### config.mk
export PLATFORM = asap7
export DESIGN_NAME = lfsr_sched
export DESIGN_NICKNAME = d
export VERILOG_FILES = /design/src/rtl/lfsr_pkg.sv /design/src/rtl/lfsr_sched_step.sv /design/src/rtl/lfsr_sched.sv
export SDC_FILE = /design/constraint.sdc
export NUM_CORES = 1
export LEC_CHECK = 0
export BUFFER_PORTS_ARGS = -buffer_cell BUFx2_ASAP7_75t_R
export CORE_MARGIN = 1
export CORE_UTILIZATION = 53
export CORNER = BC
export CTS_CLUSTER_SIZE = 40
export DETAILED_ROUTE_END_ITERATION = 6
export PLACE_DENSITY_LB_ADDON = 0.05
export SLEW_MARGIN = 25
export SYNTH_ARGS = -nofsm -noshare
export SYNTH_HDL_FRONTEND = slang
export SYNTH_SLANG_ARGS = --single-unit
export TNS_END_PERCENT = 50
### constraint.sdc
# times in ps, capacitances in fF
create_clock -name clk -period 230 [get_ports clk]
set_clock_uncertainty 20 [all_clocks]
set_input_delay 11.5 -clock clk [delete_from_list [all_inputs] [get_ports clk]]
set_output_delay 11.5 -clock clk [all_outputs]
set_load 1 [all_outputs]
### src/rtl/lfsr_pkg.sv
// Shared types and constants for the LFSR-driven request scheduler.
package lfsr_pkg;

  localparam int unsigned LFSR_W = 4;
  localparam int unsigned ID_W   = 3;
  localparam int unsigned CNT_W  = 16;

  localparam logic [LFSR_W-1:0] LFSR_RESET_SEED = 4'b1010;

  typedef enum logic [1:0] {
    ST_IDLE = 2'd0,
    ST_RUN  = 2'd1,
    ST_RESP = 2'd2
  } state_e;

  // One Fibonacci step: shift left, feedback q3^q2 into q0 (period 15).
  function automatic logic [LFSR_W-1:0] lfsr_next(input logic [LFSR_W-1:0] s);
    return {s[2:0], s[3] ^ s[2]};
  endfunction

endpackage

### src/rtl/lfsr_sched_step.sv
// 4-bit Fibonacci LFSR register with seed load and step enable.
module lfsr_step
  import lfsr_pkg::*;
(
  input  logic              clk,
  input  logic              rst,
  input  logic              load,
  input  logic [LFSR_W-1:0] load_val,
  input  logic              en,
  output logic [LFSR_W-1:0] state
);

  always_ff @(posedge clk or posedge rst) begin
    if (rst) begin
      state <= LFSR_RESET_SEED;
    end else if (load) begin
      state <= load_val;
    end else if (en) begin
      state <= lfsr_next(state);
    end
  end

endmodule

### src/rtl/lfsr_sched.sv
// Round-robin scheduler: each grant advances a shared LFSR STEPS times and
// returns the resulting state. Optional response counter: LFSR_SCHED_STATS_EN.
module lfsr_sched
  import lfsr_pkg::*;
#(
  parameter int unsigned NREQ  = 4,
  parameter int unsigned STEPS = 4
) (
  input  logic              clk,
  input  logic              rst,
  input  logic [NREQ-1:0]   req,
  input  logic              seed_we,
  input  logic [LFSR_W-1:0] seed_data,
  output logic [NREQ-1:0]   gnt,
  output logic              rsp_valid,
  input  logic              rsp_ready,
  output logic [LFSR_W-1:0] rsp_data,
  output logic [ID_W-1:0]   rsp_id,
  output logic              busy,
  output logic [CNT_W-1:0]  gnt_count
);

  localparam int unsigned       STEP_W    = 4;
  localparam logic [STEP_W-1:0] STEP_LAST = STEP_W'(STEPS - 1);

  state_e              state;
  state_e              state_nxt;
  logic [ID_W-1:0]     ptr;
  logic [ID_W-1:0]     ptr_nxt;
  logic [STEP_W-1:0]   step;
  logic [STEP_W-1:0]   step_nxt;
  logic [NREQ-1:0]     gnt_nxt;
  logic [ID_W-1:0]     id_nxt;
  logic                valid_nxt;
  logic [LFSR_W-1:0]   data_nxt;

  logic [LFSR_W-1:0]   lfsr;
  logic [LFSR_W-1:0]   seed_val;
  logic                lfsr_load;
  logic                lfsr_en;
  logic                accept;

  logic [2*NREQ-1:0]   req_dbl;
  logic [NREQ-1:0]     req_rot;
  logic                any_req;
  logic [ID_W-1:0]     win;
  logic [NREQ-1:0]     win_onehot;

  // A zero seed would lock the LFSR, so it is replaced by the reset seed.
  assign seed_val = (seed_data == '0) ? LFSR_RESET_SEED : seed_data;
  assign accept   = rsp_valid && rsp_ready;

  lfsr_step u_lfsr (
    .clk      (clk),
    .rst      (rst),
    .load     (lfsr_load),
    .load_val (seed_val),
    .en       (lfsr_en),
    .state    (lfsr)
  );

  // Round-robin arbiter: rotate so ptr sits at bit 0, take the first set bit.
  always_comb begin
    req_dbl = {req, req};
    req_rot = NREQ'(req_dbl >> ptr);
    any_req = 1'b0;
    win     = '0;
    for (int unsigned i = 0; i < NREQ; i++) begin
      if (!any_req && req_rot[i]) begin
        any_req = 1'b1;
        win     = ID_W'((32'(ptr) + i) % NREQ);
      end
    end
    win_onehot = NREQ'(1) << win;
  end

  // Next-state and next-output logic.
  always_comb begin
    state_nxt = state;
    ptr_nxt   = ptr;
    step_nxt  = step;
    gnt_nxt   = gnt;
    id_nxt    = rsp_id;
    valid_nxt = rsp_valid;
    data_nxt  = rsp_data;
    lfsr_load = 1'b0;
    lfsr_en   = 1'b0;
    case (state)
      ST_IDLE: begin
        if (seed_we) begin
          lfsr_load = 1'b1;
        end else if (any_req) begin
          gnt_nxt   = win_onehot;
          id_nxt    = win;
          step_nxt  = '0;
          state_nxt = ST_RUN;
        end
      end
      ST_RUN: begin
        lfsr_en = 1'b1;
        if (step == STEP_LAST) begin
          state_nxt = ST_RESP;
          valid_nxt = 1'b1;
          data_nxt  = lfsr_next(lfsr);
        end else begin
          step_nxt = step + STEP_W'(1);
        end
      end
      ST_RESP: begin
        if (accept) begin
          state_nxt = ST_IDLE;
          valid_nxt = 1'b0;
          gnt_nxt   = '0;
          ptr_nxt   = ID_W'((32'(rsp_id) + 1) % NREQ);
        end
      end
      default: begin
        state_nxt = ST_IDLE;
      end
    endcase
  end

  always_ff @(posedge clk or posedge rst) begin
    if (rst) begin
      state     <= ST_IDLE;
      ptr       <= '0;
      step      <= '0;
      gnt       <= '0;
      rsp_id    <= '0;
      rsp_valid <= 1'b0;
      rsp_data  <= LFSR_RESET_SEED;
      busy      <= 1'b0;
    end else begin
      state     <= state_nxt;
      ptr       <= ptr_nxt;
      step      <= step_nxt;
      gnt       <= gnt_nxt;
      rsp_id    <= id_nxt;
      rsp_valid <= valid_nxt;
      rsp_data  <= data_nxt;
      busy      <= (state_nxt != ST_IDLE);
    end
  end

`ifdef LFSR_SCHED_STATS_EN
  logic [CNT_W-1:0] count;

  // Accepted-response counter, wraps naturally at 16 bits.
  always_ff @(posedge clk or posedge rst) begin
    if (rst) begin
      count <= '0;
    end else if (accept) begin
      count <= count + CNT_W'(1);
    end
  end

  assign gnt_count = count;
`else
  assign gnt_count = '0;
`endif

endmodule
==> summary.txt, run 1 <==
Final layout
  – Post-route cell area: around 25 µm²
  – Area growth syn-to-layout: 27.3%
  – Number of inserted diodes: 0
  – Most frequent cells in the layout: 55 x BUFx2, 24 x DFFASRHQNx1, 24 x TIEHIx1
  – Fin nets: around 230
  – Layout cell share with drive strength beyond 1: 38.2%
  – Commonest non-fill, non-tap cell in the layout: BUFx2
  – Fillers: approximately 210

Placed design
  – Placer Congestion: around 0.51
  – DP HPWL: 275 µm
  – Dpl cell area: roughly 23 µm²
  – Buffers on Ports: 23

Timing
  – Post-layout min period: between 150 and 200 ps
  – Unrepaired setup endpoints after global routing: false
  – Fin. Hold Viols: 0
  – Rel. slew slack: around 83%
  – Slew Viols, Final: 0
  – Worst Tran Pin Value: between 50 and 60 ps
  – Final setup vio count: 0
  – Tcrit/Tclk final: 86.2%
  – Setup tns final: 0 ps
  – FMAX: approximately 5000 MHz

Power
  – Power Density: approximately 33000 mW/mm²
  – Total power: 0.000823 W
  – Maximum vdd drop: 8080 µV
  – Leak: 11.0 nW

CTS
  – CTS H-tree depth: 1
  – # clock sinks: 24
  – Latest clock arrival within the worst-skew pair: 35 ps
  – Root Driver: BUFx2
  – Post-CTS Setup Inserts: 0
  – CTS Buf Count: 3
  – CTS tree: built
  – Post-CTS Resized: 0
  – Clk slew on worst S/H paths: about 28 ps
  – Buffer depth of the longest clock path: 2

Logic synthesis
  – Cell variety after synth: 34
  – Synth area leader: DFFASRHQNx1
  – Synth top area share: between 40 and 50%
  – Post-Synthesis Cells: around 150
  – Avg Inst Size Synth: between 0.1 and 0.15 µm²
  – Post-Syn Area: 19.7 µm²
  – Post-synthesis sequential area ratio: a little under half
  – Ys Warns: 1
  – Post-synthesis register bit count: 24
  – Synth top area cells: DFFASRHQNx1 46%, BUFx2 6.3%, INVx1 5.1%

Min path
  – Min-Delay Path Class: input port to register
  – Hold Path Depth: 4

Floorplan
  – IO Count: a little over 40
  – Site row count: 22
  – Chip height: approximately 8 µm
  – Die Wd: 8.10 µm
  – Initial Utilization: between 50 and 60%
  – Core footprint: 35.9 µm²
  – Die area: approximately 66 µm²

Setup path
  – Cell family with the largest share of critical-path delay: simple AND/OR/NAND/NOR gates
  – Crit-path max FO: 14
  – Max incr delay on CP: around 66 ps
  – Worst path cell trace: AND4x2, NOR2x1, AO32x1, BUFx2
  – Critical path depth: 4
  – Worst path buffer plus inverter count: 1
  – Startpoint types: register
  – Worst EP arrival: 214 ps
  – WP data required: approximately 250 ps
  – CP max stage cell: DFFASRHQNx1
  – Register-to-Register Path Depth: 4
  – CP Capture Type: register
  – Critical path class: register to register

GRT
  – Overall routing resource usage: around 7.5%
  – Pin count of the biggest net entering global routing: 15
  – First-pass GRT wire length: between 600 and 700 µm
  – Grt ovf: 0
  – Vias in the first global route: 1488

Detailed routing
  – Drt total wl: between 300 and 400 µm
  – Remaining DRCs: 0
  – 1st-iter DRT viols: 16
  – Post-DR vias/cell: around 5.7
  – Routed length on M4: 40 µm
  – M2 wire length: 132 µm
  – Final ANT Viol Nets: 0
  – First-pass iteration count of the detailed router: 3
  – DR vias: 1503
  – Avg WL per Cell: ~1.5 µm
  – Routed length on M3: roughly 200 µm

Flow run
  – Max-cap violations: 0

Outcome
  – Status: complete, no violations
registers in the layout (all words and copies together), names as in the netlist:
signal	cells
gnt	4
busy	1
rsp_id	2
u_lfsr.state	4
rsp_data	4
ptr	2
step	4
state	2
rsp_valid	1
layer usage:
metal / track usage, % / part of all wire, %
M5: 1.97 / 3.1
M2: 15.8 / 34
M4: 2.68 / 10
M3: 16.0 / 52
M7: 0 / 0
M6: 0 / 0
final timing paths:
| check | startpoint | to | slack (ps) |
|---|---|---|---|
| worst max-delay path | state[0] | gnt[2] | 32 |
| worst min-delay path | req[3] | rsp_id[0] | 2 |
| worst max register to register | state[0] | gnt[2] | 32 |
| worst min register to register | gnt[3] | gnt[3] | 27 |
| max in group asynchronous | rst | u_lfsr.state[2] | 146 |
| min in group asynchronous | rst | rsp_data[1] | 2 |
what timing repair did:
action	4_1_cts	5_1_grt
setup endpoints to repair	0	0
hold buffers	29	0
endpoints found under the hold margin	25	0
worst reg2reg max path, stage by stage, from the launching register on:
cell	delay (ps)
DFFASRHQNx1	66
AND4x2	54
NOR2x1	21
AO32x1	26
BUFx2	14
layout make-up:
class                      instances  area, µm²  share of cell area [%]
clock buffer                       3      0.219                   0.871
inverter                          26       1.18                    4.70
multi-input combinational         73       7.67                    30.5
sequential                        24       9.10                    36.2
timing repair buffer              53       3.88                    15.4
tap                               44       1.28                    5.11
tie                               41       1.79                    7.14
power breakdown:
| group | internal, W | leakage [nW] | total (W) | switching, W |
|---|---|---|---|---|
| clock network | 0.0000180 | 0.130 | 0.0000620 | 0.0000440 |
| registers | 0.000253 | 2.74 | 0.000318 | 0.0000656 |
| logic | 0.000244 | 8.15 | 0.000443 | 0.000199 |
cell families (layout without fill, tap and decap cells):
| family | Yosys count | count (layout) | synth area share (%) |
|---|---|---|---|
| xor+xnor | 3 | 3 | 2.51 |
| buf+inv | 46 | 82 | 14.6 |
| simple gates | 33 | 33 | 16.0 |
| other cells | 2 | 41 | 0.443 |
| compound gates | 37 | 37 | 20.4 |
| flops | 24 | 24 | 46.1 |
through the flow:
stage | std cells | worst slack, ps | utilization [%] | hold slack (ps)
finish | 264 | 31.7 | 69.9 | 1.51
global route | 264 | 25.7 | 69.9 | 2.13
CTS | 264 | 33.3 | 69.9 | 0.631
detailed placement | 232 | 40.8 | 63.4 | 13.4
global placement | 232 | 41.1 | 63.4 | 13.2
floorplan | 184 | 52.7 | - | 2.19
Yosys cell counts:
master and count:
AND3x1 1, OR4x1 3, OR3x1 2, TIELOx1 1, TIEHIx1 1, NAND2x1 9, AO221x1 2, AOI21x1 1
OR5x1 1, AO32x1 7, OAI22x1 1, XOR2x2 1, BUFx8 1, NOR2x1 6, OR2x2 4, OA22x2 1
OR2x4 1, NOR3x1 1, AND4x1 2, XNOR2x1 1, AND4x2 1, OR4x2 1, OA211x2 4, OA21x2 9
AO21x2 1, AND2x2 1, XNOR2x2 1, OAI21x1 2, BUFx2 17, DFFASRHQNx1 24, BUFx6f 2, INVx1 23
INVx2 3, AO21x1 9
(Power assumes the default switching activity.)
==> run 2, diff against run 1 <==
- CORE_MARGIN: 1 -> 2.5
- CTS_CLUSTER_SIZE: 40 -> 12
==> run 2 against run 1 <==
The flow now finishes with violations (negative hold slack). Total power increased by 2.8%. Non-clock buffer count down 3. Critical path depth unchanged. Combinational power about the same. Count of clock-buffer cells in the layout rose by 1. First-iteration DRC count grew 110%. Sequential share of layout area up 0.15 points. Global-route usage is 3.1 points lower. Clock power up 38%. Cell count down 1.5%. Design area is 0.41% lower. Worst hold slack got worse by 2.3 ps. Critical path type unchanged. Critical endpoint is now gnt[0]. Highest routed layer unchanged.
==> summary.txt, run 2 (synthesis gave the netlist of run 1 again) <==
Timing
  – Tcrit/Tclk final: 86.7% (was 86.2%)
  – Final setup vio count: 0 (unchanged)
  – Worst Tran Pin Value: 116 ps (was 54.8 ps)
  – Fin. Hold Viols: 2 (was 0)
  – Post-layout min period: 199 ps (was 198 ps)
  – Rel. slew slack: 63.6% (was 82.9%)
  – FMAX: 5010 MHz (was 5040 MHz)
  – Hold slack: -0.745 ps (was 1.51 ps)
  – Unrepaired setup endpoints after global routing: false (unchanged)
  – Setup tns final: 0 ps (unchanged)
  – Slew Viols, Final: 0 (unchanged)

Final layout
  – Layout cell share with drive strength beyond 1: 37.6% (was 38.2%)
  – Final Non-Filler Cells: 260 (was 264)
  – Area growth syn-to-layout: 26.7% (was 27.3%)
  – Number of inserted diodes: 0 (unchanged)
  – Commonest non-fill, non-tap cell in the layout: BUFx2 (unchanged)
  – Most frequent cells in the layout: 52 x BUFx2, 24 x DFFASRHQNx1, 24 x TIEHIx1 (was 55 x BUFx2, 24 x DFFASRHQNx1, 24 x TIEHIx1)
  – Fin nets: 231 (was 234)

Detailed routing
  – Post-DR vias/cell: 6.01 (was 5.69)
  – Final ANT Viol Nets: 0 (unchanged)
  – First-pass iteration count of the detailed router: 2 (was 3)
  – Avg WL per Cell: 1.70 µm (was 1.46 µm)
  – Routed length on M3: 220 µm (was 200 µm)
  – Drt total wl: 442 µm (was 385 µm)
  – 1st-iter DRT viols: 34 (was 16)
  – Routed length on M4: 57 µm (was 40 µm)
  – M2 wire length: 147 µm (was 132 µm)
  – DR vias: 1562 (was 1503)
  – Remaining DRCs: 0 (unchanged)

GRT
  – Overall routing resource usage: 4.42% (was 7.48%)
  – Grt ovf: 0 (unchanged)
  – First-pass GRT wire length: 711 µm (was 644 µm)
  – Vias in the first global route: 1440 (was 1488)
  – Pin count of the biggest net entering global routing: 18 (was 15)

CTS
  – Clk slew on worst S/H paths: 31 ps (was 28 ps)
  – CTS tree: built (unchanged)
  – Post-CTS Resized: 0 (unchanged)
  – CTS Buf Count: 3 (unchanged)
  – CTS H-tree depth: 1 (unchanged)
  – # clock sinks: 24 (unchanged)
  – Latest clock arrival within the worst-skew pair: 37 ps (was 35 ps)
  – Hold Buf Count CTS: 26 (was 29)
  – Post-CTS Setup Inserts: 0 (unchanged)
  – Root Driver: BUFx2 (unchanged)
  – Buffer depth of the longest clock path: 2 (unchanged)

Setup path
  – R2R Setup Slk: 31 ps (was 32 ps)
  – Crit-path max FO: 14 (unchanged)
  – Critical path class: register to register (unchanged)
  – Worst reg2reg startpoint: state[0] (unchanged)
  – WP data required: 248 ps (was 246 ps)
  – Reg-to-Reg End: gnt[0] (was gnt[2])
  – CP Capture Type: register (unchanged)
  – Register-to-Register Path Depth: 4 (unchanged)
  – Worst EP arrival: 217 ps (was 214 ps)
  – Startpoint types: register (unchanged)

Power
  – Maximum vdd drop: 8160 µV (was 8080 µV)
  – Leak: 11.0 nW (about the same)
  – Power Density: 33800 mW/mm² (was 32800 mW/mm²)

Placed design
  – DP HPWL: 350 µm (was 275 µm)
  – Buffers on Ports: 23 (unchanged)
  – Dpl cells: 230 (was 232)
  – Placer Congestion: 0.498 (was 0.510)

Floorplan
  – Die area: 123 µm² (was 65.7 µm²)
  – Die Wd: 11.1 µm (was 8.10 µm)
  – Initial Utilization: 57.6% (was 55.0%)
  – Site row count: 21 (was 22)
  – Core footprint: 34.3 µm² (was 35.9 µm²)
  – Chip height: 11.1 µm (was 8.10 µm)
  – IO Count: 41 (unchanged)

Min path
  – Min-Delay Path Class: input port to async pin (was input port to register)

Outcome
  – Failing checks: negative hold slack
  – Status: finished with violations (was complete, no violations)

Flow run
  – Max-cap violations: 0 (unchanged)
==> run 2: changes by cell type in the layout (fill, tap and decap cells not counted) <==
| cell | before | now |
|---|---|---|
| BUFx2 | 55 | 52 |
| BUFx8 | 0 | 1 |
==> run 2: critical path, stage by stage (launching register included) <==
cell,delay [ps]
DFFASRHQNx1,67
AND4x2,53
NOR2x1,20
AO32x1,26
BUFx2,13
==> run 2: worst max path at each step <==
stage / startpoint / end / slack [ps]
finish: state[0] / gnt[0] / 31
global route: state[0] / gnt[0] / 26
CTS: state[0] / gnt[0] / 33
detailed placement: step[0] / rsp_data[3] / 43
global placement: step[0] / rsp_data[3] / 42
floorplan: step[0] / rsp_data[3] / 53
==> run 2: metal layers <==
layer / share of wire, % / vias to the layer above / GRT usage (%)
M7: 0 / - / 0
M6: 0 / 0 / 0
M5: 3.8 / 0 / 1.23
M4: 13 / 24 / 2.35
M3: 50 / 124 / 9.20
M2: 33 / 843 / 8.65
M1: - / 571 / -
==> run 2: cell type report <==
type                            count  area [µm²]
Tap cell                           42        1.22
Inverter                           26        1.18
Multi-Input combinational cell     73        7.67
Timing Repair Buffer               50        3.66
Clock buffer                        4       0.394
Sequential cell                    24        9.10
Tie cell                           41        1.79
Fill cell                         184        9.27
==> run 2: power breakdown <==
part,internal (W),switching [W],leakage [nW],total [W]
Combinational,0.000244,0.000200,8.02,0.000444
Clock,0.0000375,0.0000479,0.283,0.0000854
Sequential,0.000253,0.0000646,2.74,0.000318
Total,0.000534,0.000312,11.0,0.000847
==> run 2: stage by stage <==
stage	instance area (µm²)	power, W	util (%)	worst slack, ps	hold slack (ps)
floorplan	21.4	0.000657	-	52.7	2.19
global placement	22.7	0.000707	66.3	41.8	20.0
detailed placement	22.7	0.000712	66.3	42.6	20.1
CTS	25.0	0.000845	73.0	33.0	0.0808
global route	25.0	0.000880	73.0	26.3	0.757
finish	25.0	0.000847	73.0	30.5	-0.745
==> run 3, diff against run 2 <==
- PLACE_DENSITY: not set -> 0.91
- PLACE_DENSITY_LB_ADDON: 0.05 -> not set
==> run 3 against run 2 <==
The flow now finishes without violations. Combinational power about the same. First-iteration DRC count fell by 53%. Clock power decreased by 28%. Routed wire length up 4.1%. Worst setup slack lost 4.3 ps. Die area unchanged. Flip-flop and latch count unchanged.
==> summary.txt, run 3 (synthesis gave the netlist of run 1 again) <==
Outcome
  – Status: complete, no violations (was finished with violations)

Setup path
  – Worst path cell trace: AND4x2, NOR2x1, AO32x1, BUFx2 (unchanged)
  – Register-to-Register Path Depth: 4 (unchanged)
  – R2R Setup Slk: 26 ps (was 31 ps)
  – Crit-path max FO: 14 (unchanged)
  – Critical path origin: state[0] (unchanged)
  – Critical path class: register to register (unchanged)
  – Worst EP arrival: 218 ps (was 217 ps)
  – CP max stage cell: DFFASRHQNx1 (unchanged)
  – CP Capture Type: register (unchanged)
  – Crit path to: gnt[0] (unchanged)
  – Reg-to-Reg End: gnt[0] (unchanged)
  – Worst reg2reg startpoint: state[0] (unchanged)
  – Startpoint types: register (unchanged)
  – WP data required: 244 ps (was 248 ps)
  – Max incr delay on CP: 67 ps (about the same)

GRT
  – Overall routing resource usage: 4.57% (was 4.42%)
  – Vias in the first global route: 1474 (was 1440)
  – Grt M4 use: 2.65% (was 2.35%)
  – M3 usage: 8.98% (was 9.20%)
  – M2 Resource Use GR: 9.03% (was 8.65%)
  – First-pass GRT wire length: 735 µm (was 711 µm)
  – Grt peak-use layer: M2 (was M3)
  – Grt ovf: 0 (unchanged)
  – Pin count of the biggest net entering global routing: 15 (was 18)

CTS
  – Latest clock arrival within the worst-skew pair: 35 ps (was 37 ps)
  – # clock sinks: 24 (unchanged)
  – CTS Buf Count: 3 (unchanged)
  – Hold Buf Count CTS: 28 (was 26)
  – Buffer depth of the longest clock path: 2 (unchanged)
  – CTS tree: built (unchanged)
  – Root Driver: BUFx2 (unchanged)
  – Clk slew on worst S/H paths: 27 ps (was 31 ps)
  – CTS H-tree depth: 1 (unchanged)
  – Post-CTS Resized: 0 (unchanged)
  – Post-CTS Setup Inserts: 0 (unchanged)

Detailed routing
  – First-pass iteration count of the detailed router: 3 (was 2)
  – Post-DR vias/cell: 5.88 (was 6.01)
  – Drt total wl: 460 µm (was 442 µm)
  – Avg WL per Cell: 1.76 µm (was 1.70 µm)
  – Remaining DRCs: 0 (unchanged)
  – DR vias: 1535 (was 1562)
  – 1st-iter DRT viols: 16 (was 34)
  – Final ANT Viol Nets: 0 (unchanged)

Timing
  – FMAX: 4910 MHz (was 5010 MHz)
  – Unrepaired setup endpoints after global routing: false (unchanged)
  – Setup tns final: 0 ps (unchanged)
  – Slew Viols, Final: 0 (unchanged)
  – Post-layout min period: 204 ps (was 199 ps)
  – Fin. Hold Viols: 0 (was 2)
  – Tcrit/Tclk final: 88.6% (was 86.7%)
  – Rel. slew slack: 82.3% (was 63.6%)
  – Worst Tran Pin Value: 56.5 ps (was 116 ps)
  – Final setup vio count: 0 (unchanged)

Placed design
  – DP HPWL: 358 µm (was 350 µm)
  – Buffers on Ports: 23 (unchanged)
  – Placer Congestion: 0.523 (was 0.498)

Floorplan
  – Site row count: 21 (unchanged)
  – Die area: 123 µm² (unchanged)
  – Chip height: 11.1 µm (unchanged)
  – Die Wd: 11.1 µm (unchanged)
  – IO Count: 41 (unchanged)
  – Core footprint: 34.3 µm² (unchanged)
  – Initial Utilization: 57.6% (unchanged)

Power
  – Leak: 11.0 nW (about the same)
  – Total power: 0.000828 W (was 0.000847 W)
  – Power Density: 33100 mW/mm² (was 33800 mW/mm²)
  – Maximum vdd drop: 8690 µV (was 8160 µV)

Final layout
  – Post-layout util: 72.9% (was 73.0%)
  – Layout cell share with drive strength beyond 1: 37.9% (was 37.6%)
  – Area growth syn-to-layout: 26.6% (was 26.7%)
  – Fillers: 167 (was 184)
  – Commonest non-fill, non-tap cell in the layout: BUFx2 (unchanged)
  – Most frequent cells in the layout: 54 x BUFx2, 24 x DFFASRHQNx1, 24 x TIEHIx1 (was 52 x BUFx2, 24 x DFFASRHQNx1, 24 x TIEHIx1)
  – Number of inserted diodes: 0 (unchanged)
  – Fin nets: 233 (was 231)

Min path
  – Hold Path Depth: 4
  – Min-Delay Path Class: input port to register (was input port to async pin)

Flow run
  – Max-cap violations: 0 (unchanged)
==> run 3: worst max-delay path: cells and delay by family (launching register included) <==
kind                   cells  cell delay (ps)
AO/OA/AOI/OAI              1               26
buffers and inverters      1               14
flip-flops                 1               67
AND/OR/NAND/NOR            2               73
==> run 3: per-stage QoR <==
step	instance area, µm²	hold slack (ps)	setup WS, ps	cells
global route	25.0	0.184	21.8	261
CTS	25.0	0.145	30.2	261
detailed placement	22.7	8.15	40.9	230
global placement	22.7	7.28	41.9	230
floorplan	21.4	2.19	52.7	184
finish	25.0	0.675	26.3	261
==> run 3: routing by layer <==
layer | wire length (µm) | vias up | part of all wire, %
M7 | 0 | - | 0
M6 | 0 | 0 | 0
M5 | 22 | 0 | 4.8
M4 | 63 | 20 | 14
M3 | 221 | 105 | 48
M2 | 152 | 836 | 33
M1 | - | 574 | -
==> run 3: worst min path at each step <==
stage                        endpoint  startpoint
after detailed placement         busy         rst
after CTS                      ptr[1]   rsp_ready
after floorplan                gnt[0]      req[1]
after global placement    rsp_data[2]         rst
final                          ptr[1]   rsp_ready
after global routing           ptr[1]   rsp_ready
==> run 3: final cells by class <==
cell class                 count  area [µm²]  share of cell area (%)
clock buffer                   3       0.219                   0.875
inverter                      26        1.18                    4.73
multi-input combinational     73        7.67                    30.7
sequential                    24        9.10                    36.4
tap                           42        1.22                    4.90
tie                           41        1.79                    7.18
timing repair buffer          52        3.81                    15.2
==> run 3: report_power, final <==
part,total [W],switching [W],internal (W)
clock,0.0000616,0.0000437,0.0000179
combinational,0.000447,0.000203,0.000244
sequential,0.000318,0.0000656,0.000253
